$ cat config.mk
export PLATFORM = asap7
export DESIGN_NAME = majority_filter_sequencer_flat
export DESIGN_NICKNAME = d
export VERILOG_FILES = /design/src/rtl/mini_project_pkg.sv /design/src/rtl/majority_filter_sequencer_if.sv /design/src/rtl/maj3_window_filter.sv /design/src/rtl/majority_filter_sequencer.sv /design/src/flat_wrapper.sv
export SDC_FILE = /design/constraint.sdc
export NUM_CORES = 1
export LEC_CHECK = 0
export ABC_AREA = 0
export BUFFER_PORTS_ARGS = -buffer_cell BUFx4_ASAP7_75t_R
export CAP_MARGIN = 20
export CORE_MARGIN = 1
export CORE_UTILIZATION = 40
export CORNER = BC
export CTS_CLUSTER_SIZE = 40
export DETAILED_ROUTE_END_ITERATION = 6
export PLACE_DENSITY_LB_ADDON = 0.12
export SYNTH_ARGS = -nofsm -noshare
export SYNTH_HDL_FRONTEND = slang
export SYNTH_SLANG_ARGS = --single-unit
$ cat constraint.sdc
# times in ps, capacitances in fF
create_clock -name clk -period 240 [get_ports clk]
set_input_delay 12 -clock clk [delete_from_list [all_inputs] [get_ports clk]]
set_output_delay 12 -clock clk [all_outputs]
set_load 2 [all_outputs]
$ cat src/rtl/mini_project_pkg.sv
// Shared constants and types for the majority-filter sequencer slice of the
// calculator mini project.
package mini_project_pkg;

  localparam int WIDTH   = 5;
  localparam int ITER_W  = 3;
  localparam int DIGIT_W = 4;

  typedef enum logic {
    ST_IDLE = 1'b0,
    ST_RUN  = 1'b1
  } state_t;

endpackage

$ cat src/rtl/majority_filter_sequencer_if.sv
// Operand/control and result/display bundle between the calculator front end
// and the sequencer; the sequencer binds the slave modport.
interface majority_filter_sequencer_if;
  import mini_project_pkg::*;

  // Handshake: start is sampled only while idle, and the operand, hidden and
  // iter_count fields are latched on that same edge. busy is high from the
  // next cycle until done; done is a one-cycle pulse, and the result fields
  // are valid from the done cycle and hold until the next done.
  logic               start;
  logic [WIDTH-1:0]   operand_x;
  logic               hidden;
  logic [ITER_W-1:0]  iter_count;
  logic               busy;
  logic               done;
  logic [WIDTH-1:0]   result;
  logic [ITER_W-1:0]  iterations_used;
  logic               stable;
  logic [DIGIT_W-1:0] d1;
  logic [DIGIT_W-1:0] d2;
  logic [DIGIT_W-1:0] d3;
  logic [DIGIT_W-1:0] d4;
  logic [DIGIT_W-1:0] d5;
  logic [DIGIT_W-1:0] d6;
  logic               state;

  modport master (
    output start, operand_x, hidden, iter_count,
    input  busy, done, result, iterations_used, stable,
    input  d1, d2, d3, d4, d5, d6, state
  );

  modport slave (
    input  start, operand_x, hidden, iter_count,
    output busy, done, result, iterations_used, stable,
    output d1, d2, d3, d4, d5, d6, state
  );

endinterface

$ cat src/rtl/maj3_window_filter.sv
// One application of the 3-bit sliding-window majority filter, with the pad
// bit h placed at both ends of the 5-bit word.
module maj3_window_filter
  import mini_project_pkg::*;
(
  input  logic [WIDTH-1:0] s,
  input  logic             h,
  output logic [WIDTH-1:0] f
);

  logic [WIDTH+1:0] t;

  assign t = {h, s, h};

  for (genvar k = 0; k < WIDTH; k++) begin : g_bit
    assign f[k] = (t[k+2] & t[k+1]) | (t[k+1] & t[k]) | (t[k+2] & t[k]);
  end

endmodule

$ cat src/rtl/majority_filter_sequencer.sv
// Runs the majority filter repeatedly on a latched operand until the
// iteration limit or a fixpoint, then presents result and display digits.
module majority_filter_sequencer
  import mini_project_pkg::*;
(
  input  logic                        clk,
  input  logic                        reset,
  majority_filter_sequencer_if.slave  bus
);

  state_t            state_q;
  state_t            state_d;
  logic [WIDTH-1:0]  work;
  logic              pad;
  logic [ITER_W-1:0] limit;
  logic [ITER_W-1:0] cnt;
  logic [WIDTH-1:0]  nxt;
  logic              accept;
  logic              finish;
  logic              advance;
  logic              busy_q;
  logic              done_q;
  logic              stable_q;
  logic [WIDTH-1:0]  result_q;
  logic [ITER_W-1:0] used_q;

  maj3_window_filter u_filter (
    .s (work),
    .h (pad),
    .f (nxt)
  );

  always_ff @(posedge clk) begin
    if (reset) state_q <= ST_IDLE;
    else       state_q <= state_d;
  end

  always_comb begin
    state_d = state_q;
    case (state_q)
      ST_IDLE: if (bus.start) state_d = ST_RUN;
      ST_RUN:  if (finish)    state_d = ST_IDLE;
      default: state_d = ST_IDLE;
    endcase
  end

  // A fixpoint and the limit may coincide; either one ends the run.
  always_comb begin
    accept  = (state_q == ST_IDLE) && bus.start;
    finish  = (state_q == ST_RUN) && ((cnt == limit) || (nxt == work));
    advance = (state_q == ST_RUN) && !finish;
  end

  always_ff @(posedge clk) begin
    if (reset) begin
      work     <= '0;
      pad      <= 1'b0;
      limit    <= '0;
      cnt      <= '0;
      busy_q   <= 1'b0;
      done_q   <= 1'b0;
      stable_q <= 1'b0;
      result_q <= '0;
      used_q   <= '0;
    end else begin
      done_q <= 1'b0;
      if (accept) begin
        work   <= bus.operand_x;
        pad    <= bus.hidden;
        limit  <= bus.iter_count;
        cnt    <= '0;
        busy_q <= 1'b1;
      end
      if (advance) begin
        work <= nxt;
        cnt  <= cnt + 1'b1;
      end
      if (finish) begin
        result_q <= work;
        used_q   <= cnt;
        stable_q <= (nxt == work);
        busy_q   <= 1'b0;
        done_q   <= 1'b1;
      end
    end
  end

  // Digits are fixed rewirings of registered fields, so they change only at done.
  assign bus.busy            = busy_q;
  assign bus.done            = done_q;
  assign bus.result          = result_q;
  assign bus.iterations_used = used_q;
  assign bus.stable          = stable_q;
  assign bus.d1              = {1'b0, used_q};
  assign bus.d2              = {3'b000, result_q[4]};
  assign bus.d3              = {3'b000, result_q[3]};
  assign bus.d4              = {3'b000, result_q[2]};
  assign bus.d5              = {3'b000, result_q[1]};
  assign bus.d6              = {3'b000, result_q[0]};
  assign bus.state           = state_q;

endmodule

$ cat src/flat_wrapper.sv
// flat-port wrapper written by rule: the top's interface ports become plain ports
module majority_filter_sequencer_flat import mini_project_pkg::*;
  (clk, reset, bus_start, bus_operand_x, bus_hidden, bus_iter_count, bus_busy, bus_done, bus_result, bus_iterations_used, bus_stable, bus_d1, bus_d2, bus_d3, bus_d4, bus_d5, bus_d6, bus_state);
  majority_filter_sequencer_if bus_i ();
  input  logic clk;
  input  logic reset;
  input wire logic [$bits(bus_i.start)-1:0] bus_start;
  input wire logic [$bits(bus_i.operand_x)-1:0] bus_operand_x;
  input wire logic [$bits(bus_i.hidden)-1:0] bus_hidden;
  input wire logic [$bits(bus_i.iter_count)-1:0] bus_iter_count;
  output wire logic [$bits(bus_i.busy)-1:0] bus_busy;
  output wire logic [$bits(bus_i.done)-1:0] bus_done;
  output wire logic [$bits(bus_i.result)-1:0] bus_result;
  output wire logic [$bits(bus_i.iterations_used)-1:0] bus_iterations_used;
  output wire logic [$bits(bus_i.stable)-1:0] bus_stable;
  output wire logic [$bits(bus_i.d1)-1:0] bus_d1;
  output wire logic [$bits(bus_i.d2)-1:0] bus_d2;
  output wire logic [$bits(bus_i.d3)-1:0] bus_d3;
  output wire logic [$bits(bus_i.d4)-1:0] bus_d4;
  output wire logic [$bits(bus_i.d5)-1:0] bus_d5;
  output wire logic [$bits(bus_i.d6)-1:0] bus_d6;
  output wire logic [$bits(bus_i.state)-1:0] bus_state;
  assign bus_i.start = bus_start;
  assign bus_i.operand_x = bus_operand_x;
  assign bus_i.hidden = bus_hidden;
  assign bus_i.iter_count = bus_iter_count;
  assign bus_busy = bus_i.busy;
  assign bus_done = bus_i.done;
  assign bus_result = bus_i.result;
  assign bus_iterations_used = bus_i.iterations_used;
  assign bus_stable = bus_i.stable;
  assign bus_d1 = bus_i.d1;
  assign bus_d2 = bus_i.d2;
  assign bus_d3 = bus_i.d3;
  assign bus_d4 = bus_i.d4;
  assign bus_d5 = bus_i.d5;
  assign bus_d6 = bus_i.d6;
  assign bus_state = bus_i.state;
  majority_filter_sequencer u_core (.clk(clk), .reset(reset), .bus(bus_i));
endmodule
# Yosys cells after proc, flatten, opt, wreduce, memory -nomap -nowiden
# Index checks and enable logic that the tools add are counted.
# op_classes
add_sub_neg	1
mul	0
div	0
magnitude_cmp	0
n_eq_ne	2
shifts	0
n_mux	8
bitwise	22
n_reduce_logical	7
# op_table
operator	count
1-bit AND	11
5-bit 2-to-1 mux	2
1-bit bitwise OR	10
3-bit 2-to-1 mux	2
5-bit == test	1
3-bit by 1-bit adder with 3-bit output (second input constant)	1
3-bit == test	1
1-bit logical AND	3
1-bit 2-to-1 mux	3
1-bit one-hot mux with 2 select lines	1
2-bit nonzero test	1
2-bit OR reduction	1
1-bit logical NOT	1
1-bit logical OR	1
1-bit inverter	1
# totals
regBits	24
latchBits	0
ram_bits	0
romBits	0
output_inout_bits	36
elab_cells	50
n_memories	0

# Longest topological paths before layout
# Gate-level depths: netlist (run 1).
# logic_depth
depth_word	9
ltp_mapped	8
depth_no_buf	6

# Cells and area by module
# From an unflattened synthesis (run 1), not the netlist that was laid out.
# unflattened
hier_cells	166
hier_area_um2	21.666
# modules_own_cells
module	instances	cells_each	area_per_inst_um2	seq_area_each_um2
majority_filter_sequencer	1	161	21.010	6.998
maj3_window_filter	1	5	0.656	0.000

# Worst setup path after synthesis (run 1)
# No wires, ideal clock.
# synth_path
path_type	reg2reg
startpoint	register u_core.cnt[0]
endpoint	register u_core.work[3]
t_arrival_ps	179.7
t_required_ps	225.0
path_slack_ps	45.2
path_stages_with_launch	7
n_path_buf	0
synth_period_minus_slack_ps	194.8
cell_sequence	DFFHQNx1 > XNOR2x2 > AND3x4 > AOI211x1 > AND3x2 > AO32x1 > OA21x2
# synth_via
elab_chain_len	6
# synth_rtl
item	line_no	text
from (decl)	majority_filter_sequencer.sv:16	logic [ITER_W-1:0] cnt;
from (signal assigned)	majority_filter_sequencer.sv:76	cnt <= cnt + 1'b1;
3-bit == test (*)	majority_filter_sequencer.sv:50	finish = (state_q == ST_RUN) && ((cnt == limit) || (nxt == work));
1-bit logical OR (*)	majority_filter_sequencer.sv:50	
1-bit logical AND (*)	majority_filter_sequencer.sv:50	
1-bit logical NOT (*)	majority_filter_sequencer.sv:51	advance = (state_q == ST_RUN) && !finish;
1-bit logical AND (*)	majority_filter_sequencer.sv:51	
5-bit 2-to-1 mux / 2-bit nonzero test (equally long branches)	--	
to (signal assigned)	majority_filter_sequencer.sv:68	work <= bus.operand_x;
to (signal assigned)	majority_filter_sequencer.sv:75	work <= nxt;
to (decl)	majority_filter_sequencer.sv:13	logic [WIDTH-1:0] work;
# Every way passes the cells marked *; elsewhere a longest branch is shown, timed or not.
# A chain may end at the register's enable or synchronous reset.

# Worst setup path after layout (run 1)
# layout_path
startpoint	register u_core.work[4]
endpoint	register u_core.used_q[0], in the netlist u_core.bus.iterations_used[0]
# layout_via
elab_chain_len	6
# layout_rtl
item	line_no	text
1-bit AND	maj3_window_filter.sv:16	assign f[k] = (t[k+2] & t[k+1]) | (t[k+1] & t[k]) | (t[k+2] & t[k]);
1-bit bitwise OR (2 in series)	maj3_window_filter.sv:16	
5-bit == test (*)	majority_filter_sequencer.sv:50	
1-bit logical OR (*)	majority_filter_sequencer.sv:50	
1-bit logical AND (*)	majority_filter_sequencer.sv:50	
to (signal assigned)	majority_filter_sequencer.sv:80	used_q <= cnt;
to (decl)	majority_filter_sequencer.sv:25	logic [ITER_W-1:0] used_q;
# Marked as above.

==> summary.txt, run 1 <==
Worst setup path
  – Cell chain of the critical path: AND5x1 -> INVx1 -> AND3x2 -> AO31x2 -> NAND2x1 -> OAI22x1
  – Critical Path Fanout Max: 9
  – Critical path buffer and inverter count: 1
  – CP max stage cell: DFFHQNx1
  – Setup CP Type: reg -> reg
  – Worst path top cell family by delay: simple AND/OR/NAND/NOR gates
  – R2r endpoint: u_core.bus.iterations_used[0]$_SDFFE_PP0P_
  – RR Startpoint: u_core.work[4]$_SDFFE_PP0P_
  – Worst path max stage delay: ~61 ps
  – Worst EP arrival: 232 ps
  – R2R Setup Slk: about 32 ps
  – R2r worst-path depth: 6
  – Crit end category: register
  – Worst Path Required: approximately 260 ps
  – Startpoint Class: register

Placement
  – Dpl cells: 227
  – Final HPWL DP: approximately 280 um
  – DP Area: between 20 and 25 sq um
  – Pre-CTS setup slack: between 30 and 40 ps
  – RD Place Congestion: ~0.48
  – IO buf count: 31

Die
  – Num rows: 26
  – Initial core utilization: between 40% and 50%
  – Die height: 9.14 um
  – CORE AREA: 49.7 sq um
  – Total I/O pin count: between 40 and 50
  – Die Wd: 9.14 um
  – Die area: between 80 and 90 sq um

Route
  – Vias: around 1,300
  – DR iter-0 viols: 21
  – Detailed Routing Iterations Pass 1: 2
  – M2 wire length: ~140 um
  – M4 routed WL: about 32 um
  – DRC viols: 0
  – WL final: roughly 350 um
  – Final ANT Viol Nets: 0
  – DR WL/cell: 1.42 um
  – WL M3: between 150 and 200 um
  – Via density: 5.55

Logic synthesis
  – Most frequent cells after synthesis: BUFx2 (24), DFFHQNx1 (24), INVx1 (21), OAI22x1 (9), NAND2x1 (8)
  – Top cell type by total area after synthesis: DFFHQNx1
  – Cells after synthesis: between 150 and 200
  – Synth top area cells: DFFHQNx1 (34%), BUFx2 (8.6%), OAI22x1 (6.4%)
  – Ys flop type: DFFHQNx1
  – Yosys top cell area share: about 34%
  – Yosys reg bits: 24
  – Syn avg cell area: around 0.13 sq um
  – Ys async rst share: 0%
  – Synth cell types: 38
  – Post-synthesis cell area: just over 20 sq um
  – Ys Warns: 1
  – Sequential fraction of the synthesis area: between 30% and 40%

Flow run
  – Maxcap violations: 0

Layout
  – Design area: 24.3 sq um
  – Layout area overhead: 18.9%
  – Layout Cells excl Fill: 243
  – Antenna Cells: 0
  – Share of cells above drive strength 1: 42.9%
  – Final Util: 48.9%
  – Final nets: approximately 200

STA
  – Fmax: around 4.8 GHz
  – Actual slew at the worst max-slew pin: roughly 73 ps
  – Setup-failing EPs final: 0
  – Fin worst setup slack: about 32 ps
  – Pins Over Slew Limit: 0
  – Minimum clock period: ~210 ps
  – Layout Skew: ~3.3 ps
  – Final hold vios: 0
  – Setup TNS: 0 ps
  – Period utilisation layout: between 80 and 90%
  – Slew Limit Headroom: 77.1%
  – RSZ-0062 raised after global routing: false
  – Worst Hold Margin: roughly 5.6 ps

Min path
  – WHS Path Cells: 3
  – Min-delay src: reset
  – Hold endpoint: u_core.cnt[2]$_SDFFE_PP0P_
  – Worst min path class: in -> reg

CTS
  – Clock Latency Late Sink: between 30 and 40 ps
  – CTS tree: built
  – Post-CTS setup buffers: 0
  – Clk sink count: 24
  – Clk pin slew, worst setup/hold paths: roughly 30 ps
  – Inserted Clock Buffers: 3
  – Clock tree buffer depth: 2
  – Clk root buf: BUFx2
  – H-tree Lvls: 1
  – Resize count post-CTS: 0

Power
  – Pint: between 200 and 250 uW
  – Leakage power: approximately 15 nW
  – Clock power frac: ~22%
  – Switching pwr: between 100 and 150 uW
  – Power, Total: about 330 uW
  – Sequential Power Share: around half
  – Combinational share of power: roughly 26%
  – Power Dens Cells: about 14,000 mW/mm^2
  – Switching Share: roughly 30%
  – Max IR drop VDD: between 2000 and 3000 uV

Global routing
  – Largest net degree at the start of global routing: 14
  – First-pass GRT wire length: roughly 590 um
  – Vias in the first global route: approximately 1,300
  – GRT Util Overall: approximately 5.3%
  – GRT overflow: 0

Run status
  – Status: completed
-- worst max-delay path by stage --
| stage | from | endpoint | slack [ps] | cells after the start |
|---|---|---|---|---|
| after floorplan | u_core.cnt[0]$_SDFFE_PP0P_ | u_core.work[3]$_SDFFE_PP0P_ | 45 | 6 |
| after global placement | u_core.work[4]$_SDFFE_PP0P_ | u_core.work[3]$_SDFFE_PP0P_ | 36 | 6 |
| after detailed placement | u_core.work[4]$_SDFFE_PP0P_ | u_core.work[3]$_SDFFE_PP0P_ | 36 | 6 |
| after CTS | u_core.work[4]$_SDFFE_PP0P_ | u_core.bus.iterations_used[0]$_SDFFE_PP0P_ | 33 | 6 |
| after global routing | u_core.work[4]$_SDFFE_PP0P_ | u_core.bus.iterations_used[0]$_SDFFE_PP0P_ | 24 | 6 |
| final | u_core.work[4]$_SDFFE_PP0P_ | u_core.bus.iterations_used[0]$_SDFFE_PP0P_ | 32 | 6 |
-- worst register-to-register path, delay by kind of cell, from the launching register on --
family	cells	stage delay (ps)
compound gates	2	40
buf+inv	1	7
flops	1	61
simple gates	3	88
-- sequential cells by signal, summed over array words and instances (netlist names) --
register,flops
u_core.bus.busy,1
u_core.bus.stable,1
u_core.bus.done,1
u_core.pad,1
u_core.bus.result,5
u_core.bus.state,1
u_core.work,5
u_core.bus.iterations_used,3
u_core.cnt,3
u_core.limit,3
-- metal layers --
| metal | GRT usage, % | share of wire [%] |
|---|---|---|
| M2 | 12.1 | 42 |
| M5 | 1.55 | 3.5 |
| M3 | 9.90 | 45 |
| M7 | 0 | 0 |
| M6 | 0 | 0 |
| M4 | 2.39 | 9.3 |
-- area by class of cell --
cell class	instances	area, sq um
multi-input cells	80	9.54
fillers	257	25.4
inverters	24	1.14
repair buffers	43	4.04
clock buffers	4	0.335
flip-flops and latches	24	7.00
well taps	52	1.52
tie cells	16	0.700
-- cells by family (layout without fill, tap and decap cells) --
group,Yosys count,after routing,synth area share (%)
DFF,24,24,34.3
and+or+nand+nor,39,39,19.1
xor gates and xnor gates,3,3,2.50
other,1,16,0.214
adders and majority gates,5,5,3.21
AOI/OAI and AO/OA,33,33,21.9
buffers and inverters,54,71,18.8
-- repair_timing --
item,CTS,global route
setup endpoints to repair,0,0
hold buffers,12,0
hold endpoints to repair,8,0
-- power groups by stage --
stage	logic (mW)	registers (mW)	clock network (mW)
after floorplan	0.0793	0.173	0
after global routing	0.0897	0.172	0.0783
after detailed placement	0.0812	0.177	0
after global placement	0.0807	0.177	0
after CTS	0.0860	0.171	0.0746
final	0.0857	0.171	0.0734
-- placed cells by master (no fill, tap or decap), drive strengths merged, types with 2 or more instances in the layout --
master / n
OR3: 6
OR4: 2
AO21: 3
MAJ: 5
OA211: 5
AOI21: 5
NAND2: 8
BUF: 47
AO31: 2
INV: 24
NOR2: 4
XNOR2: 3
TIELO: 16
AND2: 4
AND3: 4
AO32: 2
DFFHQN: 24
OR2: 7
AOI22: 4
OAI22: 9
Power figures use the tool's default switching activity.
==> run 2, diff against run 1 <==
- CORE_MARGIN: 1 -> 2
- GPL_ROUTABILITY_DRIVEN: unset -> 0
- PLACE_DENSITY: unset -> 0.65
- PLACE_DENSITY_LB_ADDON: 0.12 -> unset
==> run 2 against run 1 <==
Total power fell by 3.8%. Utilization rose by 1.6 points. Global-route usage fell by 1.5 points. Maximum frequency rose by 0.76%. Sequential share of layout area rose by 0.21 points. Critical endpoint is now u_core.bus.iterations_used[2]$_SDFFE_PP0P_. Largest cell class unchanged. Highest routed layer unchanged.
==> summary.txt, run 2 (synthesis results as in run 1) <==
Run status
  – Status: completed (unchanged)

Route
  – DRC viols: 0 (unchanged)
  – DR iter-0 viols: 10 (was 21)
  – WL final: 389 um (was 345 um)
  – M2 wire length: 170 um (was 144 um)
  – Final ANT Viol Nets: 0 (unchanged)
  – M4 routed WL: 39 um (was 32 um)
  – DR WL/cell: 1.62 um (was 1.42 um)
  – Vias: 1,347 (was 1,349)
  – WL M3: 162 um (was 156 um)
  – Detailed Routing Iterations Pass 1: 3 (was 2)
  – Via density: 5.61 (was 5.55)

Power
  – Sequential Power Share: 53.9% (was 51.8%)
  – Max IR drop VDD: 2680 uV (was 2920 uV)
  – Pint: 220 uW (was 230 uW)
  – Power Dens Cells: 13,200 mW/mm^2 (was 13,600 mW/mm^2)
  – Clock power frac: 19.2% (was 22.2%)
  – Combinational share of power: 26.9% (was 25.9%)
  – Switching Share: 30.8% (was 30.5%)
  – Leakage power: 14.5 nW (was 14.6 nW)
  – Switching pwr: 98.0 uW (was 101 uW)

STA
  – Period utilisation layout: 86.2% (was 86.8%)
  – Pins Over Slew Limit: 0 (unchanged)
  – Slew Limit Headroom: 77.5% (was 77.1%)
  – Fmax: 4.84 GHz (was 4.80 GHz)
  – Setup-failing EPs final: 0 (unchanged)
  – RSZ-0062 raised after global routing: false (unchanged)
  – Minimum clock period: 207 ps (was 208 ps)
  – Final hold vios: 0 (unchanged)
  – Actual slew at the worst max-slew pin: 71.9 ps (was 73.3 ps)
  – Setup TNS: 0 ps (unchanged)
  – Layout Skew: 3.28 ps (was 3.27 ps)

Die
  – Die Wd: 11.1 um (was 9.14 um)
  – Initial core utilization: 42.7% (was 41.1%)
  – CORE AREA: 47.7 sq um (was 49.7 sq um)
  – Total I/O pin count: 48 (unchanged)
  – Die area: 124 sq um (was 83.6 sq um)
  – Die height: 11.1 um (was 9.14 um)
  – Num rows: 25 (was 26)

Layout
  – Final Util: 50.4% (was 48.9%)
  – Antenna Cells: 0 (unchanged)
  – Final nets: 204 (unchanged)
  – Commonest non-fill, non-tap cell in the layout: BUFx4 (unchanged)
  – FILL cells: 259 (was 257)
  – Multi-input logic area: 9.54 sq um (unchanged)
  – FF/Latch Area: 7.00 sq um (unchanged)
  – Share of cells above drive strength 1: 42.6% (was 42.9%)
  – Layout area overhead: 18.0% (was 18.9%)
  – Commonest cells after routing, fill and taps aside: BUFx4 (31), DFFHQNx1 (24), INVx1 (21) (unchanged)

CTS
  – Clock Latency Late Sink: 36 ps (about the same)
  – # hold bufs at CTS: 12 (unchanged)
  – Post-CTS setup buffers: 0 (unchanged)
  – Clk pin slew, worst setup/hold paths: 29 ps (was 30 ps)
  – CTS tree: built (unchanged)
  – Clk root buf: BUFx2 (unchanged)
  – Inserted Clock Buffers: 3 (unchanged)
  – H-tree Lvls: 1 (unchanged)
  – Resize count post-CTS: 0 (unchanged)
  – Clock tree buffer depth: 2 (unchanged)
  – Clk sink count: 24 (unchanged)

Worst setup path
  – R2r worst-path depth: 6 (unchanged)
  – Worst EP arrival: 230 ps (was 232 ps)
  – Critical Path Fanout Max: 10 (was 9)
  – Worst Path Required: 263 ps (was 264 ps)
  – Setup CP Type: reg -> reg (unchanged)
  – Startpoint Class: register (unchanged)
  – Crit end category: register (unchanged)

Global routing
  – Largest net degree at the start of global routing: 13 (was 14)
  – First-pass GRT wire length: 638 um (was 593 um)
  – Vias in the first global route: 1,310 (was 1,302)
  – GRT overflow: 0 (unchanged)
  – GRT Util Overall: 3.88% (was 5.33%)

Placement
  – Final HPWL DP: 319 um (was 277 um)
  – IO buf count: 31 (unchanged)

Min path
  – WHS Path Cells: 3 (unchanged)
  – Worst min path class: in -> reg (unchanged)

Flow run
  – Maxcap violations: 0 (unchanged)
==> run 2: cell count changes in the layout (fill, tap and decap cells not counted) <==
| cell | before | now |
|---|---|---|
| BUFx4f | 1 | 0 |
==> run 2: power groups by stage <==
stage,Clock (mW),Combinational [mW],Sequential [mW]
after floorplan,0,0.0793,0.173
after global placement,0,0.0805,0.177
after detailed placement,0,0.0809,0.177
after CTS,0.0631,0.0858,0.171
after global routing,0.0658,0.0899,0.172
final,0.0610,0.0856,0.171
==> run 2: routing by layer <==
metal	track usage (%)	share of wire, %
M7	0	0
M6	0	0
M5	1.17	4.4
M4	2.08	10
M3	6.75	42
M2	8.97	44
==> run 2: layout make-up <==
cell class	instances	share of cell area, %
clock buffers	3	0.908
inverters	24	4.72
multi-input cells	80	39.6
flip-flops and latches	24	29.1
well taps	50	6.05
tie cells	16	2.91
repair buffers	43	16.8
==> run 2: final timing paths <==
kind	slack [ps]	end	start
setup / recovery	33	u_core.bus.iterations_used[2]$_SDFFE_PP0P_	u_core.work[0]$_SDFFE_PP0P_
hold / removal	7	u_core.cnt[2]$_SDFFE_PP0P_	reset
setup reg to reg	33	u_core.bus.iterations_used[2]$_SDFFE_PP0P_	u_core.work[0]$_SDFFE_PP0P_
hold reg to reg	37	u_core.bus.iterations_used[0]$_SDFFE_PP0P_	u_core.bus.iterations_used[0]$_SDFFE_PP0P_
==> run 2: worst max-delay path, stage by stage (launching register included) <==
cell and delay [ps]:
DFFHQNx1 53, INVx1 25, AND4x2 36, NOR3x1 12, AO31x2 19, OR2x2 34, OAI22x1 14
==> run 2: through the flow <==
stage / instance area [sq um] / power, mW / setup WS, ps / hold slack (ps) / cells
after floorplan: 21.1 / 0.252 / 45.2 / 15.2 / 174
after global placement: 23.0 / 0.258 / 37.1 / 34.1 / 225
after detailed placement: 23.0 / 0.258 / 36.0 / 34.3 / 225
after CTS: 24.1 / 0.320 / 33.5 / 5.19 / 240
after global routing: 24.1 / 0.328 / 26.3 / 6.47 / 240
final: 24.1 / 0.318 / 33.2 / 6.59 / 240
==> run 3, diff against run 2 <==
- BUFFER_PORTS_ARGS: -buffer_cell BUFx4_ASAP7_75t_R -> unset
- DONT_BUFFER_PORTS: unset -> 1
- HOLD_SLACK_MARGIN: unset -> 12.0
- PLACE_DENSITY: 0.65 -> unset
==> run 3 against run 2 <==
Count of clock-buffer cells in the layout increased by 1. Die area unchanged. Clock skew about the same. Global-route usage about the same. Utilization decreased by 3.0 points. Largest power group unchanged. Wire length increased by 1.5%. Clock power increased by 20%. Via count decreased by 2.2%. First-iteration DRC count increased by 130%. Worst hold slack improved by 10 ps. Worst setup slack got worse by 20 ps.
==> summary.txt, run 3 (synthesis results as in run 1) <==
Die
  – Num rows: 25 (unchanged)
  – Die area: 124 sq um (unchanged)
  – Die Wd: 11.1 um (unchanged)
  – Total I/O pin count: 48 (unchanged)
  – Die height: 11.1 um (unchanged)
  – Initial core utilization: 42.7% (unchanged)
  – CORE AREA: 47.7 sq um (unchanged)

Power
  – Leakage power: 12.8 nW (was 14.5 nW)
  – Power, Total: 326 uW (was 318 uW)
  – Switching pwr: 101 uW (was 98.0 uW)
  – Switching Share: 30.9% (was 30.8%)
  – Combinational share of power: 25.1% (was 26.9%)
  – Power Dens Cells: 14,400 mW/mm^2 (was 13,200 mW/mm^2)
  – Pint: 225 uW (was 220 uW)
  – Clock power frac: 22.4% (was 19.2%)
  – Sequential Power Share: 52.5% (was 53.9%)
  – Max IR drop VDD: 2890 uV (was 2680 uV)

Layout
  – Layout Cells excl Fill: 232 (was 240)
  – Final nets: 195 (was 204)
  – FF/Latch Area: 7.00 sq um (unchanged)
  – Share of cells above drive strength 1: 40.1% (was 42.6%)
  – Commonest cells after routing, fill and taps aside: BUFx2 (37), DFFHQNx1 (24), INVx1 (21) (was BUFx4 (31), DFFHQNx1 (24), INVx1 (21))
  – Layout area overhead: 10.9% (was 18.0%)
  – Final Util: 47.4% (was 50.4%)
  – Multi-input logic area: 9.54 sq um (unchanged)
  – Commonest non-fill, non-tap cell in the layout: BUFx2 (was BUFx4)
  – FILL cells: 255 (was 259)
  – Design area: 22.6 sq um (was 24.1 sq um)
  – Antenna Cells: 0 (unchanged)

STA
  – Period utilisation layout: 94.4% (was 86.2%)
  – Minimum clock period: 226 ps (was 207 ps)
  – Actual slew at the worst max-slew pin: 73.8 ps (was 71.9 ps)
  – RSZ-0062 raised after global routing: false (unchanged)
  – Setup-failing EPs final: 0 (unchanged)
  – Layout Skew: 3.24 ps (was 3.28 ps)
  – Fmax: 4.42 GHz (was 4.84 GHz)
  – Final hold vios: 0 (unchanged)
  – Fin worst setup slack: 13.5 ps (was 33.2 ps)
  – Pins Over Slew Limit: 0 (unchanged)
  – Setup TNS: 0 ps (unchanged)
  – Slew Limit Headroom: 76.9% (was 77.5%)
  – Worst Hold Margin: 16.9 ps (was 6.59 ps)

Flow run
  – Maxcap violations: 0 (unchanged)

Worst setup path
  – R2r endpoint: u_core.work[2]$_SDFFE_PP0P_ (was u_core.bus.iterations_used[2]$_SDFFE_PP0P_)
  – Worst EP arrival: 258 ps (was 230 ps)
  – Worst Path Required: 272 ps (was 263 ps)
  – Crit end category: register (unchanged)
  – RR Startpoint: u_core.work[4]$_SDFFE_PP0P_ (was u_core.work[0]$_SDFFE_PP0P_)
  – R2r worst-path depth: 9 (was 6)
  – Critical Path Fanout Max: 8 (was 10)
  – Startpoint Class: register (unchanged)
  – Setup CP Type: reg -> reg (unchanged)
  – R2R Setup Slk: 14 ps (was 33 ps)

CTS
  – H-tree Lvls: 1 (unchanged)
  – Post-CTS setup buffers: 0 (unchanged)
  – Clock tree buffer depth: 2 (unchanged)
  – Clk pin slew, worst setup/hold paths: 31 ps (was 29 ps)
  – Clk root buf: BUFx2 (unchanged)
  – # hold bufs at CTS: 34 (was 12)
  – Inserted Clock Buffers: 3 (unchanged)
  – Resize count post-CTS: 0 (unchanged)
  – Clk sink count: 24 (unchanged)
  – Clock Latency Late Sink: 36 ps (about the same)
  – CTS tree: built (unchanged)

Route
  – Via density: 5.68 (was 5.61)
  – DRC viols: 0 (unchanged)
  – Top routing layer in use: M5 (unchanged)
  – M4 routed WL: 34 um (was 39 um)
  – DR WL/cell: 1.70 um (was 1.62 um)
  – Final ANT Viol Nets: 0 (unchanged)
  – Detailed Routing Iterations Pass 1: 4 (was 3)
  – DR iter-0 viols: 23 (was 10)
  – WL final: 395 um (was 389 um)
  – M2 wire length: 169 um (was 170 um)
  – WL M3: 166 um (was 162 um)
  – Vias: 1,317 (was 1,347)

Global routing
  – Vias in the first global route: 1,248 (was 1,310)
  – Largest net degree at the start of global routing: 14 (was 13)
  – GRT overflow: 0 (unchanged)
  – First-pass GRT wire length: 624 um (was 638 um)
  – GRT Util Overall: 3.84% (was 3.88%)

Placement
  – DP Area: 19.8 sq um (was 23.0 sq um)
  – Final HPWL DP: 303 um (was 319 um)
  – Pre-CTS setup slack: 35.9 ps (was 36.0 ps)
  – Dpl cells: 194 (was 225)
  – IO buf count: 0 (was 31)

Min path
  – Hold endpoint: u_core.cnt[0]$_SDFFE_PP0P_ (was u_core.cnt[2]$_SDFFE_PP0P_)
  – WHS Path Cells: 4 (was 3)
  – Min-delay src: reset (unchanged)
  – Worst min path class: in -> reg (unchanged)

Run status
  – Status: completed (unchanged)
## run 3: area by class of cell
cell class	instances	area share, %
Clock buffer	4	1.48
Inverter	24	5.02
Sequential cell	24	30.9
Multi-Input combinational cell	80	42.1
Tap cell	50	6.44
Tie cell	16	3.09
Timing Repair Buffer	34	10.9
## run 3: worst max path at each step
| stage | from | to | slack (ps) | cells after the start |
|---|---|---|---|---|
| 2_1_floorplan | u_core.cnt[0]$_SDFFE_PP0P_ | u_core.work[3]$_SDFFE_PP0P_ | 45 | 6 |
| 3_5_place_dp | u_core.work[4]$_SDFFE_PP0P_ | u_core.work[3]$_SDFFE_PP0P_ | 36 | 6 |
| 3_3_place_gp | u_core.work[4]$_SDFFE_PP0P_ | u_core.work[3]$_SDFFE_PP0P_ | 36 | 6 |
| 6_report | u_core.work[4]$_SDFFE_PP0P_ | u_core.work[2]$_SDFFE_PP0P_ | 14 | 9 |
| 5_1_grt | u_core.work[4]$_SDFFE_PP0P_ | u_core.work[2]$_SDFFE_PP0P_ | 9 | 9 |
| 4_1_cts | u_core.work[4]$_SDFFE_PP0P_ | u_core.work[3]$_SDFFE_PP0P_ | 15 | 8 |
## run 3: power by group through the flow
| stage | Clock (mW) | Combinational [mW] | Sequential (mW) |
|---|---|---|---|
| after global routing | 0.0775 | 0.0857 | 0.172 |
| final | 0.0732 | 0.0820 | 0.171 |
| after global placement | 0 | 0.0654 | 0.177 |
| after detailed placement | 0 | 0.0652 | 0.177 |
| after CTS | 0.0745 | 0.0815 | 0.171 |
| after floorplan | 0 | 0.0793 | 0.173 |
## run 3: critical path, cell delays in order (launching register included)
cell and delay [ps]:
DFFHQNx1 61, AND2x4 22, AO32x2 31, NOR2x2 13
AND3x2 30, AOI22x1 10, BUFx2 17, AOI21x1 8
BUFx2 15, BUFx2 12
## run 3: per-layer routing
layer / vias up / GRT usage [%]
M7: - / 0
M6: 0 / 0
M5: 0 / 1.60
M4: 25 / 1.85
M3: 75 / 6.77
M2: 684 / 8.58
M1: 533 / -
